--- src/rtl/song_scheduler.sv ---
// song_scheduler: beat clock generation and playback arbitration between four
// song players and a piano key. One clock domain (clk_5MHz); all outputs are
// registered.
module song_scheduler #(
    parameter int BEAT_HALF = 625000,
    parameter int GAP_BEATS = 4,
    parameter bit AUTO_ADV  = 1'b1
) (
    input  logic       clk_5MHz,
    input  logic       rst,
    input  logic       play,
    input  logic       stop,
    input  logic       next,
    input  logic       key_req,
    input  logic       key_beep,
    input  logic [3:0] song_beep,
    input  logic [3:0] song_done,
    output logic       clk_4Hz,
    output logic [3:0] select,
    output logic       beep,
    output logic [1:0] cur_song,
    output logic [1:0] mode
);

    localparam int CNT_W = (BEAT_HALF > 1) ? $clog2(BEAT_HALF) : 1;
    // One spare code so the counter can hold GAP_BEATS itself (also safe for GAP_BEATS = 0).
    localparam int GAP_W = $clog2(GAP_BEATS + 2);
    localparam logic [CNT_W-1:0] CNT_LAST = CNT_W'(BEAT_HALF - 1);
    localparam logic [GAP_W-1:0] GAP_END  = GAP_W'(GAP_BEATS);

    // State encoding doubles as the mode output code.
    typedef enum logic [1:0] {
        ST_IDLE  = 2'b00,
        ST_PLAY  = 2'b01,
        ST_PIANO = 2'b10,
        ST_GAP   = 2'b11
    } state_t;

    function automatic logic [3:0] onehot4(input logic [1:0] idx);
        case (idx)
            2'd0:    onehot4 = 4'b0001;
            2'd1:    onehot4 = 4'b0010;
            2'd2:    onehot4 = 4'b0100;
            2'd3:    onehot4 = 4'b1000;
            default: onehot4 = 4'b0000;
        endcase
    endfunction

    logic [CNT_W-1:0] beat_cnt_q, beat_cnt_d;
    logic             clk_4hz_q, clk_4hz_d;
    state_t           state_q, state_d;
    state_t           resume_q, resume_d;
    logic [1:0]       cur_song_q, cur_song_d;
    logic [GAP_W-1:0] gap_cnt_q, gap_cnt_d;
    logic [3:0]       song_done_q;
    logic [3:0]       select_q, select_d;
    logic             beep_q, beep_d;

    logic             beat_wrap_s;
    logic             beat_tick_s;
    logic             done_evt_s;
    logic [GAP_W-1:0] gap_next_s;

    // Free-running half-period counter; the beat clock toggles on each wrap.
    always_comb begin
        beat_wrap_s = (beat_cnt_q == CNT_LAST);
        if (beat_wrap_s) begin
            beat_cnt_d = '0;
            clk_4hz_d  = ~clk_4hz_q;
        end else begin
            beat_cnt_d = beat_cnt_q + CNT_W'(1);
            clk_4hz_d  = clk_4hz_q;
        end
        // Pulse in the cycle whose edge drives the beat clock 0 -> 1.
        beat_tick_s = beat_wrap_s & ~clk_4hz_q;
    end

    // Rising edge of the current song's done flag only; gap beat accumulation.
    always_comb begin
        done_evt_s = song_done[cur_song_q] & ~song_done_q[cur_song_q];
        gap_next_s = gap_cnt_q + GAP_W'(beat_tick_s);
    end

    // Playback state machine with fixed event priority: stop > key > next > done > play.
    always_comb begin
        state_d    = state_q;
        resume_d   = resume_q;
        cur_song_d = cur_song_q;
        gap_cnt_d  = gap_cnt_q;
        case (state_q)
            ST_IDLE: begin
                if (stop) begin
                    state_d = ST_IDLE;
                end else if (key_req) begin
                    state_d  = ST_PIANO;
                    resume_d = ST_IDLE;
                end else if (next) begin
                    cur_song_d = cur_song_q + 2'd1;
                end else if (done_evt_s) begin
                    state_d = ST_IDLE;
                end else if (play) begin
                    state_d = ST_PLAY;
                end else begin
                    state_d = ST_IDLE;
                end
            end
            ST_PLAY: begin
                if (stop) begin
                    state_d = ST_IDLE;
                end else if (key_req) begin
                    state_d  = ST_PIANO;
                    resume_d = ST_PLAY;
                end else if (next) begin
                    cur_song_d = cur_song_q + 2'd1;
                    state_d    = ST_GAP;
                    gap_cnt_d  = '0;
                end else if (done_evt_s) begin
                    if (AUTO_ADV) begin
                        cur_song_d = cur_song_q + 2'd1;
                        state_d    = ST_GAP;
                        gap_cnt_d  = '0;
                    end else begin
                        state_d = ST_IDLE;
                    end
                end else begin
                    state_d = ST_PLAY;
                end
            end
            ST_PIANO: begin
                if (stop) begin
                    // Stop while the key is held only cancels the resume target.
                    resume_d = ST_IDLE;
                    if (key_req) begin
                        state_d = ST_PIANO;
                    end else begin
                        state_d = ST_IDLE;
                    end
                end else if (!key_req) begin
                    state_d = resume_q;
                end else begin
                    state_d = ST_PIANO;
                end
            end
            ST_GAP: begin
                if (stop) begin
                    state_d = ST_IDLE;
                end else if (key_req) begin
                    // Gap is abandoned; releasing the key starts the new song at once.
                    state_d  = ST_PIANO;
                    resume_d = ST_PLAY;
                end else if (next) begin
                    cur_song_d = cur_song_q + 2'd1;
                    gap_cnt_d  = '0;
                end else if (gap_next_s >= GAP_END) begin
                    state_d   = ST_PLAY;
                    gap_cnt_d = '0;
                end else begin
                    gap_cnt_d = gap_next_s;
                end
            end
            default: begin
                state_d    = ST_IDLE;
                resume_d   = ST_IDLE;
                cur_song_d = 2'd0;
                gap_cnt_d  = '0;
            end
        endcase
    end

    // Next values of the registered outputs.
    always_comb begin
        if (state_d == ST_PLAY) begin
            select_d = onehot4(cur_song_d);
        end else begin
            select_d = 4'b0000;
        end
        case (state_q)
            ST_PLAY:  beep_d = song_beep[cur_song_q];
            ST_PIANO: beep_d = key_beep;
            default:  beep_d = 1'b0;
        endcase
    end

    // All state and output registers with synchronous reset.
    always_ff @(posedge clk_5MHz) begin
        if (rst) begin
            beat_cnt_q  <= '0;
            clk_4hz_q   <= 1'b0;
            state_q     <= ST_IDLE;
            resume_q    <= ST_IDLE;
            cur_song_q  <= 2'd0;
            gap_cnt_q   <= '0;
            song_done_q <= 4'b0000;
            select_q    <= 4'b0000;
            beep_q      <= 1'b0;
        end else begin
            beat_cnt_q  <= beat_cnt_d;
            clk_4hz_q   <= clk_4hz_d;
            state_q     <= state_d;
            resume_q    <= resume_d;
            cur_song_q  <= cur_song_d;
            gap_cnt_q   <= gap_cnt_d;
            song_done_q <= song_done;
            select_q    <= select_d;
            beep_q      <= beep_d;
        end
    end

    assign clk_4Hz  = clk_4hz_q;
    assign select   = select_q;
    assign beep     = beep_q;
    assign cur_song = cur_song_q;
    assign mode     = state_q;

endmodule

--- config.mk ---
export PLATFORM = asap7
export DESIGN_NAME = song_scheduler
export DESIGN_NICKNAME = d
export VERILOG_FILES = /design/src/rtl/song_scheduler.sv
export SDC_FILE = /design/constraint.sdc
export NUM_CORES = 1
export LEC_CHECK = 0
export BUFFER_PORTS_ARGS = -buffer_cell BUFx2_ASAP7_75t_R
export CORE_ASPECT_RATIO = 0.6
export CORE_MARGIN = 0.5
export CORE_UTILIZATION = 49
export CORNER = WC
export CTS_CLUSTER_SIZE = 20
export DETAILED_ROUTE_END_ITERATION = 8
export PLACE_DENSITY = 0.7
export SYNTH_ARGS = -nofsm -noshare
export SYNTH_HDL_FRONTEND = slang
export SYNTH_SLANG_ARGS = --single-unit
--- constraint.sdc ---
# times in ps, capacitances in fF
create_clock -name clk_5MHz -period 525 [get_ports clk_5MHz]
set_clock_uncertainty 5 [all_clocks]
set_input_delay 26.25 -clock clk_5MHz [delete_from_list [all_inputs] [get_ports clk_5MHz]]
set_output_delay 26.25 -clock clk_5MHz [all_outputs]
set_load 0.5 [all_outputs]
# After elaboration in Yosys (flattened, before gate mapping)
# Cells that the tools add are included.
totals:
  elab_cells: 94
  out_inout_bits: 10
  regBits: 39
classes:
  addsub: 3
  n_mux: 48
  reduce_logical: 9
  n_eq_ne: 18
  n_lt_le_gt_ge: 2
  bitwise_logic: 5
ops:
  columns: ["op", "n"]
  rows:
  - ["2-bit 2-to-1 mux", 26]
  - ["3-bit 2-to-1 mux", 8]
  - ["20-bit by 1-bit adder with 20-bit output, second input constant", 1]
  - ["20-bit == test, second input constant", 1]
  - ["2-bit inequality test, second input constant", 8]
  - ["4-bit one-hot mux with 4 select lines", 1]
  - ["2-bit == test, second input constant", 4]
  - ["2-bit one-hot mux with 4 select lines", 1]
  - ["2-bit OR reduction", 4]
  - ["1-bit binary-select mux with 2-bit select", 3]
  - ["2-bit by 1-bit == test with 1-bit output, second input constant", 3]
  - ["2-bit one-hot mux with 3 select lines", 1]
  - ["3-bit one-hot mux with 2 select lines", 1]
  - ["6-bit AND reduction", 1]
  - ["1-bit 2-to-1 mux", 5]
  - ["5-bit AND reduction", 1]
  - ["2-bit zero test", 2]
  - ["2-bit one-hot mux with 2 select lines", 1]
  - ["3-bit by 1-bit adder with 3-bit output", 1]
  - ["3-bit greater-or-equal comparator, second input constant", 1]
  - ["2-bit by 3-bit less-than comparator with 1-bit output, second input constant", 1]
  - ["3-bit inequality test, second input constant", 1]
  - ["1-bit NOT", 3]
  - ["2-bit by 1-bit adder with 2-bit output, second input constant", 1]
  - ["other kinds (4)", 5]

# Depth between registers and ports, before layout
# Gate-level depths: netlist of run 1.
depth:
  depth_word: 12
  depth_mapped: 8

# Worst setup path before layout of run 1
# No wires, ideal clock.
synth_path:
  path_type: "reg-to-reg"
  from: "register beat_cnt_q[3]"
  to: "register beat_cnt_q[18]"
  path_buffers: 1
  required_ps: 490.8
  setup_time_ps: 29.2
  arrival_ps: 415.7
  setup_slack_ps: 75.1
  path_stages_with_launch: 7
  path_cell_list: "DFFHQNx1 > OR5x2 > OR3x1 > BUFx6f > OR5x1 > NAND2x1 > AND3x2"
synth_between:
  elab_chain_len: 2
synth_lines:
  columns: ["element", "line_no", "text"]
  rows:
  - ["start, declared", "49", "logic [CNT_W-1:0] beat_cnt_q, beat_cnt_d;"]
  - ["start signal, assigned", "197", "beat_cnt_q <= beat_cnt_d;"]
  - ["branches (longest 2 deep; another with 20-bit by 1-bit adder with 20-bit output)", null, null]
# Parallel ways; which one is timed is not known.
# A chain may end at the register's enable or synchronous reset.

# Worst setup path after layout of run 1
# Ends and elaborated chain as after synthesis.

==> results.md, run 1 <==
* Rows at 21
* YS warnings at 1
* Vias in the first global route at 1792
* CTS max path bufs at 2
* Post-route ant nets at 0
* Post-DP HPWL at 365.8 um
* Synth Cell Area at 29.13 um2
* Post-synth top area cell: DFFHQNx1
* # IOs at 25
* Total Die Area at ~76 um2
* Net Count, Synth at between 200 and 250
* Die W at around 11 um
* Die span in y at 6.972 um
* Antenna diode count at 0
* Fin. Hold Viols at 0
* Hold Path Sink: resume_q[0]$_SDFFE_PP0P_
* First-pass GRT wire length at approximately 800 um
* DR vias at slightly above 2000
* Worst reg2reg endpoint: beat_cnt_q[18]$_SDFF_PP0_
* RSZ-0062 raised after global routing: no
* Post-synth top area share at 37.04%
* Hold Path Cell Cnt at 4
* CP max FO at 10
* Clock Latency Late Sink at between 80 and 90 ps
* Via density at around 6.7
* Most frequent cells in the layout: BUFx2 (44), DFFHQNx1 (37), INVx1 (28)
* Least-Margin Pin Slew at roughly 180 ps
* Clk slew on worst S/H paths at 58 ps
* Crit share post-route at ~90%
* Final Max Slew Viols at 0
* Top cells by area, synth: DFFHQNx1 (37%), AND3x1 (6.6%), NAND2x1 (6.3%)
* Max-Cap Viols at 0
* Syn Inst Count at 230
* Area growth from synthesis to layout at 12.86%
* Mean Syn Cell Area at roughly 0.13 um2
* Fmax at about 2 GHz
* Pin count of the biggest net entering global routing at 18
* Setup Buffers After CTS at 0
* Unique masters post-synth at 33
* CP Launch Type: register
* Crit path DAT at 540 ps
* # port buffers at 24
* Starting density of the core at 51.99%
* Worst r2r path cells at 5
* Setup violators final at 0
* Sequential fraction of the synthesis area at around 37%
* Leakage power total at between 300 and 400 nW
* Tightest Hold Check Type: input pin to register
* Starting DRT DRC Count at 26
* CP required at roughly 580 ps
* Status: finished, final reports clean
* Commonest non-fill, non-tap cell in the layout: BUFx2
* Total track usage at slightly above 8%
* Power, Total at 0.1187 mW
* Min-delay src: stop
* GPL Wtd Cong at 0.5165
* First-pass DRT Iterations at 4
* GRT overflow at 0
* Worst r2r src: beat_cnt_q[3]$_SDFF_PP0_
* Slew margin rel. at between 40% and 50%
* Routed length per instance at 1.612 um
* Crit path time final at between 400 and 500 ps
* Total routed wirelength at slightly below 500 um
* FF+latch count, synth at 37
* Critical path type: register to register
* Number of CTS-inserted buffers at 5
* Reg2reg setup slack at approximately 40 ps
* Root buf cell: BUFx2
* Num Clock Sinks at 37
* Crit end category: register
* CTS tree: built
* Fraction of layout cells with a size suffix above 1 at around 37%
* # H-tree levels at 2
* DRC errors left at 0
* Setup TNS Final at 0 ps
* Pwr per Cell Area at ~3600 mW/mm2
* NumNets Final at roughly 280
* Worst VDD drop at roughly 1.9 mV
* Core Area at around 56 um2
==> layer usage <==
metal  track usage, %  part of all wire, %  wire, um
M2              23.76                   49       244
M3              12.08                   39       191
M4              3.403                  9.9        49
M5              1.917                  1.8         9
M6                  0                    0         0
M7                  0                    0         0
==> where the power goes <==
group	switching [mW]	leakage [nW]	internal, mW
logic	0.00652	294	0.00694
registers	0.00125	95.4	0.0665
clock network	0.0229	10.6	0.0142
==> cell usage after synthesis <==
master    count
DFFHQNx1     37
INVx1        28
AND3x1       22
NAND2x1      21
AND2x2       17
OR3x1        11
AND4x1       10
BUFx2         9
OR4x1         9
NOR2x1        7
AND4x2        5
OR2x4         5
AOI21x1       4
NOR3x1        4
OA31x2        4
OR2x2         4
OR5x1         4
AO21x1        3
NAND3x1       3
OA211x2       3
OA21x2        3
XNOR2x2       3
AND5x1        2
BUFx6f        2
OR4x2         2
AND3x2        1
AO211x2       1
AO32x1        1
AOI221x1      1
BUFx3         1
INVx2         1
OR5x2         1
XOR2x2        1
==> critical path: stages (launching register included) <==
cell and delay (ps):
DFFHQNx1 106, OR5x2 109, OR3x1 87, OR5x1 91
NAND2x1 21, AND3x2 43
==> registers in the layout, indices dropped and copies added (netlist names) <==
signal and cells:
song_done_q 4, clk_4Hz 1, mode 2, beat_cnt_q 20
cur_song 2, beep 1, resume_q 1, gap_cnt_q 2
select 4
==> logic make-up after synthesis <==
group                  Yosys count  synth area share (%)
AO/OA/AOI/OAI                   20                 9.660
XOR/XNOR                         4                 2.202
buffers and inverters           41                 7.958
flip-flops                      37                 37.04
AND/OR/NAND/NOR                128                 43.14
==> per-stage QoR <==
step                      worst slack, ps  util [%]  hold slack (ps)  std cells  area (um2)
final                               39.46     58.68            5.836        307       32.88
after global routing                26.94     58.68            4.159        307       32.88
after CTS                           43.22     58.68            4.917        307       32.88
after detailed placement            53.75     55.71            60.34        286       31.22
after global placement              61.14     55.71            60.82        286       31.22
after floorplan                     75.10         -            32.24        230       29.13
==> timing repair <==
action,in CTS,in global routing
gates resized for setup,0,0
endpoints found under the hold margin,8,0
hold buffers,13,0
endpoints found under the setup margin,0,0
==> how the worst max path moves through the flow <==
stage / cells after the start / startpoint / to
floorplan: 6 / beat_cnt_q[3]$_SDFF_PP0_ / beat_cnt_q[18]$_SDFF_PP0_
global placement: 5 / beat_cnt_q[0]$_SDFF_PP0_ / beat_cnt_q[18]$_SDFF_PP0_
detailed placement: 5 / beat_cnt_q[3]$_SDFF_PP0_ / beat_cnt_q[18]$_SDFF_PP0_
CTS: 5 / beat_cnt_q[3]$_SDFF_PP0_ / beat_cnt_q[18]$_SDFF_PP0_
global route: 5 / beat_cnt_q[3]$_SDFF_PP0_ / beat_cnt_q[18]$_SDFF_PP0_
finish: 5 / beat_cnt_q[3]$_SDFF_PP0_ / beat_cnt_q[18]$_SDFF_PP0_
==> layout make-up <==
| type | instances | area, um2 |
|---|---|---|
| inverters | 29 | 1.283 |
| fillers | 302 | 23.15 |
| well taps | 42 | 1.225 |
| clock inverters | 1 | 0.1166 |
| multi-input cells | 152 | 16.02 |
| repair buffers | 39 | 2.843 |
| flip-flops and latches | 37 | 10.79 |
| clock buffers | 7 | 0.5978 |
No activity file was read; power rests on OpenSTA's default activity.
==> inputs of run 2 (changes only) <==
--- a/config.mk
+++ b/config.mk
@@ -12,7 +12,7 @@
 export CORNER = WC
 export CTS_CLUSTER_SIZE = 20
 export DETAILED_ROUTE_END_ITERATION = 8
-export PLACE_DENSITY = 0.7
+export PLACE_DENSITY = 0.74
 export SYNTH_ARGS = -nofsm -noshare
 export SYNTH_HDL_FRONTEND = slang
 export SYNTH_SLANG_ARGS = --single-unit
==> run 2 against run 1 <==
  * First-iteration DRC count rose by 140%
  * Sequential cell count did not move
  * Global-route usage barely moved
  * Critical endpoint unchanged
  * Cell count rose by 0.33%
  * Count of clock-buffer cells in the layout fell by 2
  * Via count rose by 1.9%
  * Die area did not move
  * Critical path depth did not move
  * Power fell by 1.9%
==> results.md, run 2 (synthesis results as in run 1) <==
* Critical path type: register to register
* Most frequent cells in the layout: BUFx2 (45), DFFHQNx1 (37), INVx1 (28)
* CP required at 581 ps (+2 ps)
* First-pass DRT Iterations at 3 (-1)
* Rows at 21 (unchanged)
* Buf+Inv Stages, Crit Path at 0 (unchanged)
* Antenna diode count at 0 (unchanged)
* Post-CTS Resized at 0 (unchanged)
* Crit path time final at 484.1 ps (-1.479 ps)
* GRT overflow at 0 (unchanged)
* CTS tree: built
* Status: finished, final reports clean
* Vias in the first global route at 1836 (+2.5%)
* Setup violators final at 0 (unchanged)
* Crit-path slowest cell: DFFHQNx1
* Starting density of the core at 51.99% (unchanged)
* Hold Path Cell Cnt at 4 (unchanged)
* Pwr per Cell Area at 3542 mW/mm2 (-1.9%)
* Leakage power total at 398.5 nW (-0.30%)
* Slew margin rel. at 42.95% (+0.64 points)
* Crit end category: register
* NumNets Final at 280 (+0.36%)
* CP cell instances: OR5x2 > OR3x1 > OR5x1 > NAND2x1 > AND3x2
* Commonest non-fill, non-tap cell in the layout: BUFx2
* Total track usage at 8.243% (-0.035 points)
* Least-Margin Pin Slew at 182.5 ps (-2.061 ps)
* Clk slew on worst S/H paths at 63 ps (+5 ps)
* CTS max path bufs at 2 (unchanged)
* Core Area at 56.03 um2 (unchanged)
* CP max FO at 10 (unchanged)
* Post-DP HPWL at 369.1 um (+0.90%)
* Fraction of layout cells with a size suffix above 1 at 37.22% (+0.24 points)
* Crit path DAT at 540 ps (about the same)
* Area growth from synthesis to layout at 12.81% (about the same)
* Crit share post-route at 92.20% (-0.28 points)
* DR vias at 2084 (+1.9%)
* Worst path top cell family by delay: simple AND/OR/NAND/NOR gates
* Via density at 6.766 (+1.6%)
* Total Die Area at 76.37 um2 (unchanged)
* Tightest Hold Check Type: input pin to register
* Crit path largest cell delay at 114 ps (+5 ps)
* # H-tree levels at 2 (unchanged)
* # IOs at 25 (unchanged)
* Dpl ws at 55.21 ps (+1.469 ps)
* Starting DRT DRC Count at 62 (+140%)
* Root buf cell: BUFx2
* Total routed wirelength at 494 um (-0.20%)
* DRC errors left at 0 (unchanged)
* # fillers at 285 (-5.6%)
* Final Max Slew Viols at 0 (unchanged)
* RSZ-0062 raised after global routing: no
* Pin count of the biggest net entering global routing at 18 (unchanged)
* Num Clock Sinks at 37 (unchanged)
* Fin. Hold Viols at 0 (unchanged)
* Number of CTS-inserted buffers at 5 (unchanged)
* Max-Cap Viols at 0 (unchanged)
* # port buffers at 24 (unchanged)
* Largest register FFs at 20 (unchanged)
* Die W at 10.95 um (unchanged)
* Critical path depth in cells at 5 (unchanged)
* Worst r2r path cells at 5 (unchanged)
* Fin util at 58.65% (about the same)
* Post-route ant nets at 0 (unchanged)
* Setup WS post-layout at 40.94 ps (+1.479 ps)
* Clock Latency Late Sink at 84 ps (+3 ps)
* Worst VDD drop at 1.641 mV (-12%)
* First-pass GRT wire length at 816 um (+1.5%)
* GPL Wtd Cong at 0.5189 (+0.46%)
* CP Launch Type: register
* Fmax at 2.066 GHz (+0.31%)
* Largest Register: beat_cnt_q
* Die span in y at 6.972 um (unchanged)
* Setup TNS Final at 0 ps (unchanged)
* Routed length per instance at 1.604 um (-0.53%)
[run 2: path summary, 6_finish.rpt]
path | start | to | slack, ps
setup reg to reg | beat_cnt_q[0]$_SDFF_PP0_ | beat_cnt_q[18]$_SDFF_PP0_ | 41
setup / recovery | beat_cnt_q[0]$_SDFF_PP0_ | beat_cnt_q[18]$_SDFF_PP0_ | 41
hold reg to reg | beat_cnt_q[4]$_SDFF_PP0_ | beat_cnt_q[4]$_SDFF_PP0_ | 96
hold / removal | stop | resume_q[0]$_SDFFE_PP0P_ | 4
[run 2: area by class of cell]
cell class | instances | area (um2) | area share (%)
multi-input cells | 152 | 16.02 | 48.76
well taps | 42 | 1.225 | 3.727
repair buffers | 40 | 2.916 | 8.873
clock inverters | 3 | 0.2624 | 0.7986
flip-flops and latches | 37 | 10.79 | 32.83
inverters | 29 | 1.283 | 3.904
clock buffers | 5 | 0.3645 | 1.109
[run 2: where the power goes]
group          switching [mW]  internal (mW)  total (mW)
clock                  0.0245         0.0102      0.0348
sequential            0.00126         0.0665      0.0679
combinational         0.00652        0.00697      0.0138
total                  0.0323         0.0837       0.116
[run 2: metal layers]
metal,vias to the layer above,wire [um],global-route usage [%]
M1,864,-,-
M2,1069,250,23.56
M3,128,185,12.00
M4,23,45,3.037
M5,0,12,2.368
M6,0,0,0
M7,-,0,0
[run 2: what timing repair did]
action                                 4_1_cts  5_1_grt
setup buffers                                0        0
hold buffers                                13        0
endpoints found under the hold margin        8        0
[run 2: worst min-delay path, cell delays in order]
cell and delay, ps:
BUFx2 33, OA21x2 32, OR4x1 21, INVx1 10
[run 2: per-stage QoR]
| step | cells | area [um2] | power [mW] | hold WS, ps |
|---|---|---|---|---|
| global placement | 287 | 31.29 | 0.08309 | 61.28 |
| detailed placement | 287 | 31.29 | 0.08315 | 60.81 |
| global route | 308 | 32.86 | 0.1196 | 1.545 |
| finish | 308 | 32.86 | 0.1164 | 3.869 |
| floorplan | 230 | 29.13 | 0.08097 | 32.24 |
| CTS | 308 | 32.86 | 0.1165 | 3.322 |
==> inputs of run 3 (changes only) <==
--- a/config.mk
+++ b/config.mk
@@ -8,11 +8,12 @@
 export BUFFER_PORTS_ARGS = -buffer_cell BUFx2_ASAP7_75t_R
 export CORE_ASPECT_RATIO = 0.6
 export CORE_MARGIN = 0.5
-export CORE_UTILIZATION = 49
+export CORE_UTILIZATION = 40
 export CORNER = WC
 export CTS_CLUSTER_SIZE = 20
 export DETAILED_ROUTE_END_ITERATION = 8
-export PLACE_DENSITY = 0.74
+export PLACE_DENSITY = 0.64
+export SKIP_LAST_GASP = 1
 export SYNTH_ARGS = -nofsm -noshare
 export SYNTH_HDL_FRONTEND = slang
 export SYNTH_SLANG_ARGS = --single-unit
==> run 3 against run 2 <==
  * Non-clock buffer count down 1
  * Combinational power about the same
  * Critical path type unchanged
  * First-iteration DRC count down 63%
  * Worst setup slack better by 3.8 ps
  * Power up 17%
==> results.md, run 3 (synthesis results as in run 1) <==
* Hold Path Cell Cnt at 4 (unchanged)
* Crit path time final at 480.3 ps (-3.767 ps)
* Starting density of the core at 41.01% (-11 points)
* CP required at 579 ps (-2 ps)
* Tightest Hold Check Type: input pin to register
* Setup violators final at 0 (unchanged)
* Total Die Area at 91.45 um2 (+20%)
* Worst reg2reg endpoint: beat_cnt_q[18]$_SDFF_PP0_
* RSZ-0062 raised after global routing: no
* Least-Margin Pin Slew at 186.5 ps (+3.986 ps)
* Die span in y at 7.610 um (+9.2%)
* Crit share post-route at 91.48% (-0.72 points)
* NumNets Final at 279 (-0.36%)
* Num Clock Sinks at 37 (unchanged)
* Crit path DAT at 534 ps (-6 ps)
* Hold Slack at 6.332 ps (+2.463 ps)
* DRC errors left at 0 (unchanged)
* Starting DRT DRC Count at 23 (-63%)
* CTS max path bufs at 2 (unchanged)
* # fillers at 369 (+29%)
* Grt M3 use at 10.58% (-1.4 points)
* Post-DP HPWL at 377.9 um (+2.4%)
* Status: finished, final reports clean
* Clk slew on worst S/H paths at 38 ps (-25 ps)
* Area growth from synthesis to layout at 14.91%
* Most frequent cells in the layout: BUFx2 (39), DFFHQNx1 (37), INVx1 (28)
* Core Area at 71.03 um2 (+27%)
* Post-CTS Resized at 0 (unchanged)
* CTS tree: built
* Via density at 6.534 (-3.4%)
* Cell Area, Placed at 31.46 um2 (+0.56%)
* Root buf cell: BUFx4
* Worst path top cell family by delay: simple AND/OR/NAND/NOR gates
* Setup WS post-layout at 44.71 ps (+3.767 ps)
* Worst VDD drop at 1.854 mV (+13%)
* GPL Wtd Cong at 0.5282 (+1.8%)
* Dpl ws at 52.98 ps (-2.236 ps)
* Reg2reg setup slack at 45 ps (+4 ps)
* Fin. Hold Viols at 0 (unchanged)
* Critical path type: register to register
* Post-route ant nets at 0 (unchanged)
* M4 wire len at 40 um (-11%)
* Crit-path slowest cell: OR5x2
* Total track usage at 7.101% (-1.1 points)
* CP cell instances: OR5x2 > OR3x1 > OR5x1 > NAND2x1 > AND3x2
* Max-Cap Viols at 0 (unchanged)
* Setup Buffers After CTS at 0 (unchanged)
* Hold Path Sink: resume_q[0]$_SDFFE_PP0P_
* Crit path largest cell delay at 107 ps (-6 ps)
* Worst r2r src: beat_cnt_q[3]$_SDFF_PP0_
* First-pass DRT Iterations at 4 (+1)
* CP max FO at 10 (unchanged)
* M2 Use GR at 20.44% (-3.1 points)
* Clock Latency Late Sink at 82 ps (-2 ps)
* Final Instance Area at 33.48 um2 (+1.9%)
* Buf+Inv Stages, Crit Path at 0 (unchanged)
* Largest Register: beat_cnt_q
* # port buffers at 24 (unchanged)
* # IOs at 25 (unchanged)
* Slew margin rel. at 41.71% (-1.2 points)
* CP Launch Type: register
* # H-tree levels at 2 (unchanged)
* Crit end category: register
* Gr busiest metal: M2
* M3 routed WL at 192 um (+3.8%)
* GRT overflow at 0 (unchanged)
* CTS Hold Buffers Added at 12 (-1)
* Die W at 12.02 um (+9.7%)
* Worst r2r path cells at 5 (unchanged)
* Routed length per instance at 1.610 um (+0.39%)
* Pwr per Cell Area at 4073 mW/mm2 (+15%)
* First-pass GRT wire length at 841 um (+3.1%)
* Rows at 24 (+14%)
* Fraction of layout cells with a size suffix above 1 at 36.98% (-0.24 points)
* Min-delay src: rst
* Commonest non-fill, non-tap cell in the layout: BUFx2
* Pin count of the biggest net entering global routing at 18 (unchanged)
* Total routed wirelength at 504 um (+2.0%)
* Antenna diode count at 0 (unchanged)
* Final Max Slew Viols at 0 (unchanged)
* Vias in the first global route at 1865 (+1.6%)
* Number of CTS-inserted buffers at 5 (unchanged)
* Fmax at 2.082 GHz (+0.78%)
* DR vias at 2045 (-1.9%)
* Leakage power total at 410.8 nW (+3.1%)
* Largest register FFs at 20 (unchanged)
* WL M2 at 259 um (+3.6%)
* Setup TNS Final at 0 ps (unchanged)
* M4 usage in global routing at 2.264% (-0.77 points)
run 3: cell count changes in the layout (fill, tap and decap cells not counted):
| cell | previous run | this run |
|---|---|---|
| BUFx4f | 0 | 1 |
| INVx3 | 2 | 1 |
| BUFx24 | 0 | 1 |
| BUFx2 | 45 | 39 |
| INVx6 | 1 | 0 |
| BUFx4 | 0 | 5 |
run 3: worst register-to-register path, stage by stage, from the launching register on:
cell	delay, ps
DFFHQNx1	103
OR5x2	108
OR3x1	86
OR5x1	92
NAND2x1	21
AND3x2	43
run 3: layer usage:
layer	up-vias	part of all wire (%)
M2	1056	51
M3	107	38
M6	0	0
M1	862	-
M7	-	0
M5	0	2.2
M4	20	7.9
run 3: area by class of cell:
cell class,count,area [um2],share of cell area (%)
clock buffers,7,1.064,3.179
clock inverters,1,0.07290,0.2178
inverters,29,1.283,3.833
multi-input cells,152,16.02,47.87
flip-flops and latches,37,10.79,32.23
well taps,48,1.400,4.181
repair buffers,39,2.843,8.493
run 3: worst max-delay path by stage:
stage	from	endpoint	depth (start not counted)
2_1_floorplan	beat_cnt_q[3]$_SDFF_PP0_	beat_cnt_q[18]$_SDFF_PP0_	6
3_3_place_gp	beat_cnt_q[3]$_SDFF_PP0_	beat_cnt_q[18]$_SDFF_PP0_	5
3_5_place_dp	beat_cnt_q[3]$_SDFF_PP0_	beat_cnt_q[18]$_SDFF_PP0_	5
4_1_cts	beat_cnt_q[3]$_SDFF_PP0_	beat_cnt_q[18]$_SDFF_PP0_	5
5_1_grt	beat_cnt_q[3]$_SDFF_PP0_	beat_cnt_q[18]$_SDFF_PP0_	5
6_report	beat_cnt_q[3]$_SDFF_PP0_	beat_cnt_q[18]$_SDFF_PP0_	5
run 3: power by group:
group	switching [mW]	total [mW]	internal, mW
logic	0.00655	0.0137	0.00687
registers	0.00124	0.0680	0.0667
clock network	0.0229	0.0546	0.0317
total	0.0307	0.136	0.105
run 3: per-stage QoR:
step                      cells  util, %  power [mW]
final                       313    47.13      0.1364
after global routing        313    47.13      0.1392
after CTS                   313    47.13      0.1370
after detailed placement    293    44.29     0.08317
after global placement      293    44.29     0.08313
after floorplan             230        -     0.08097
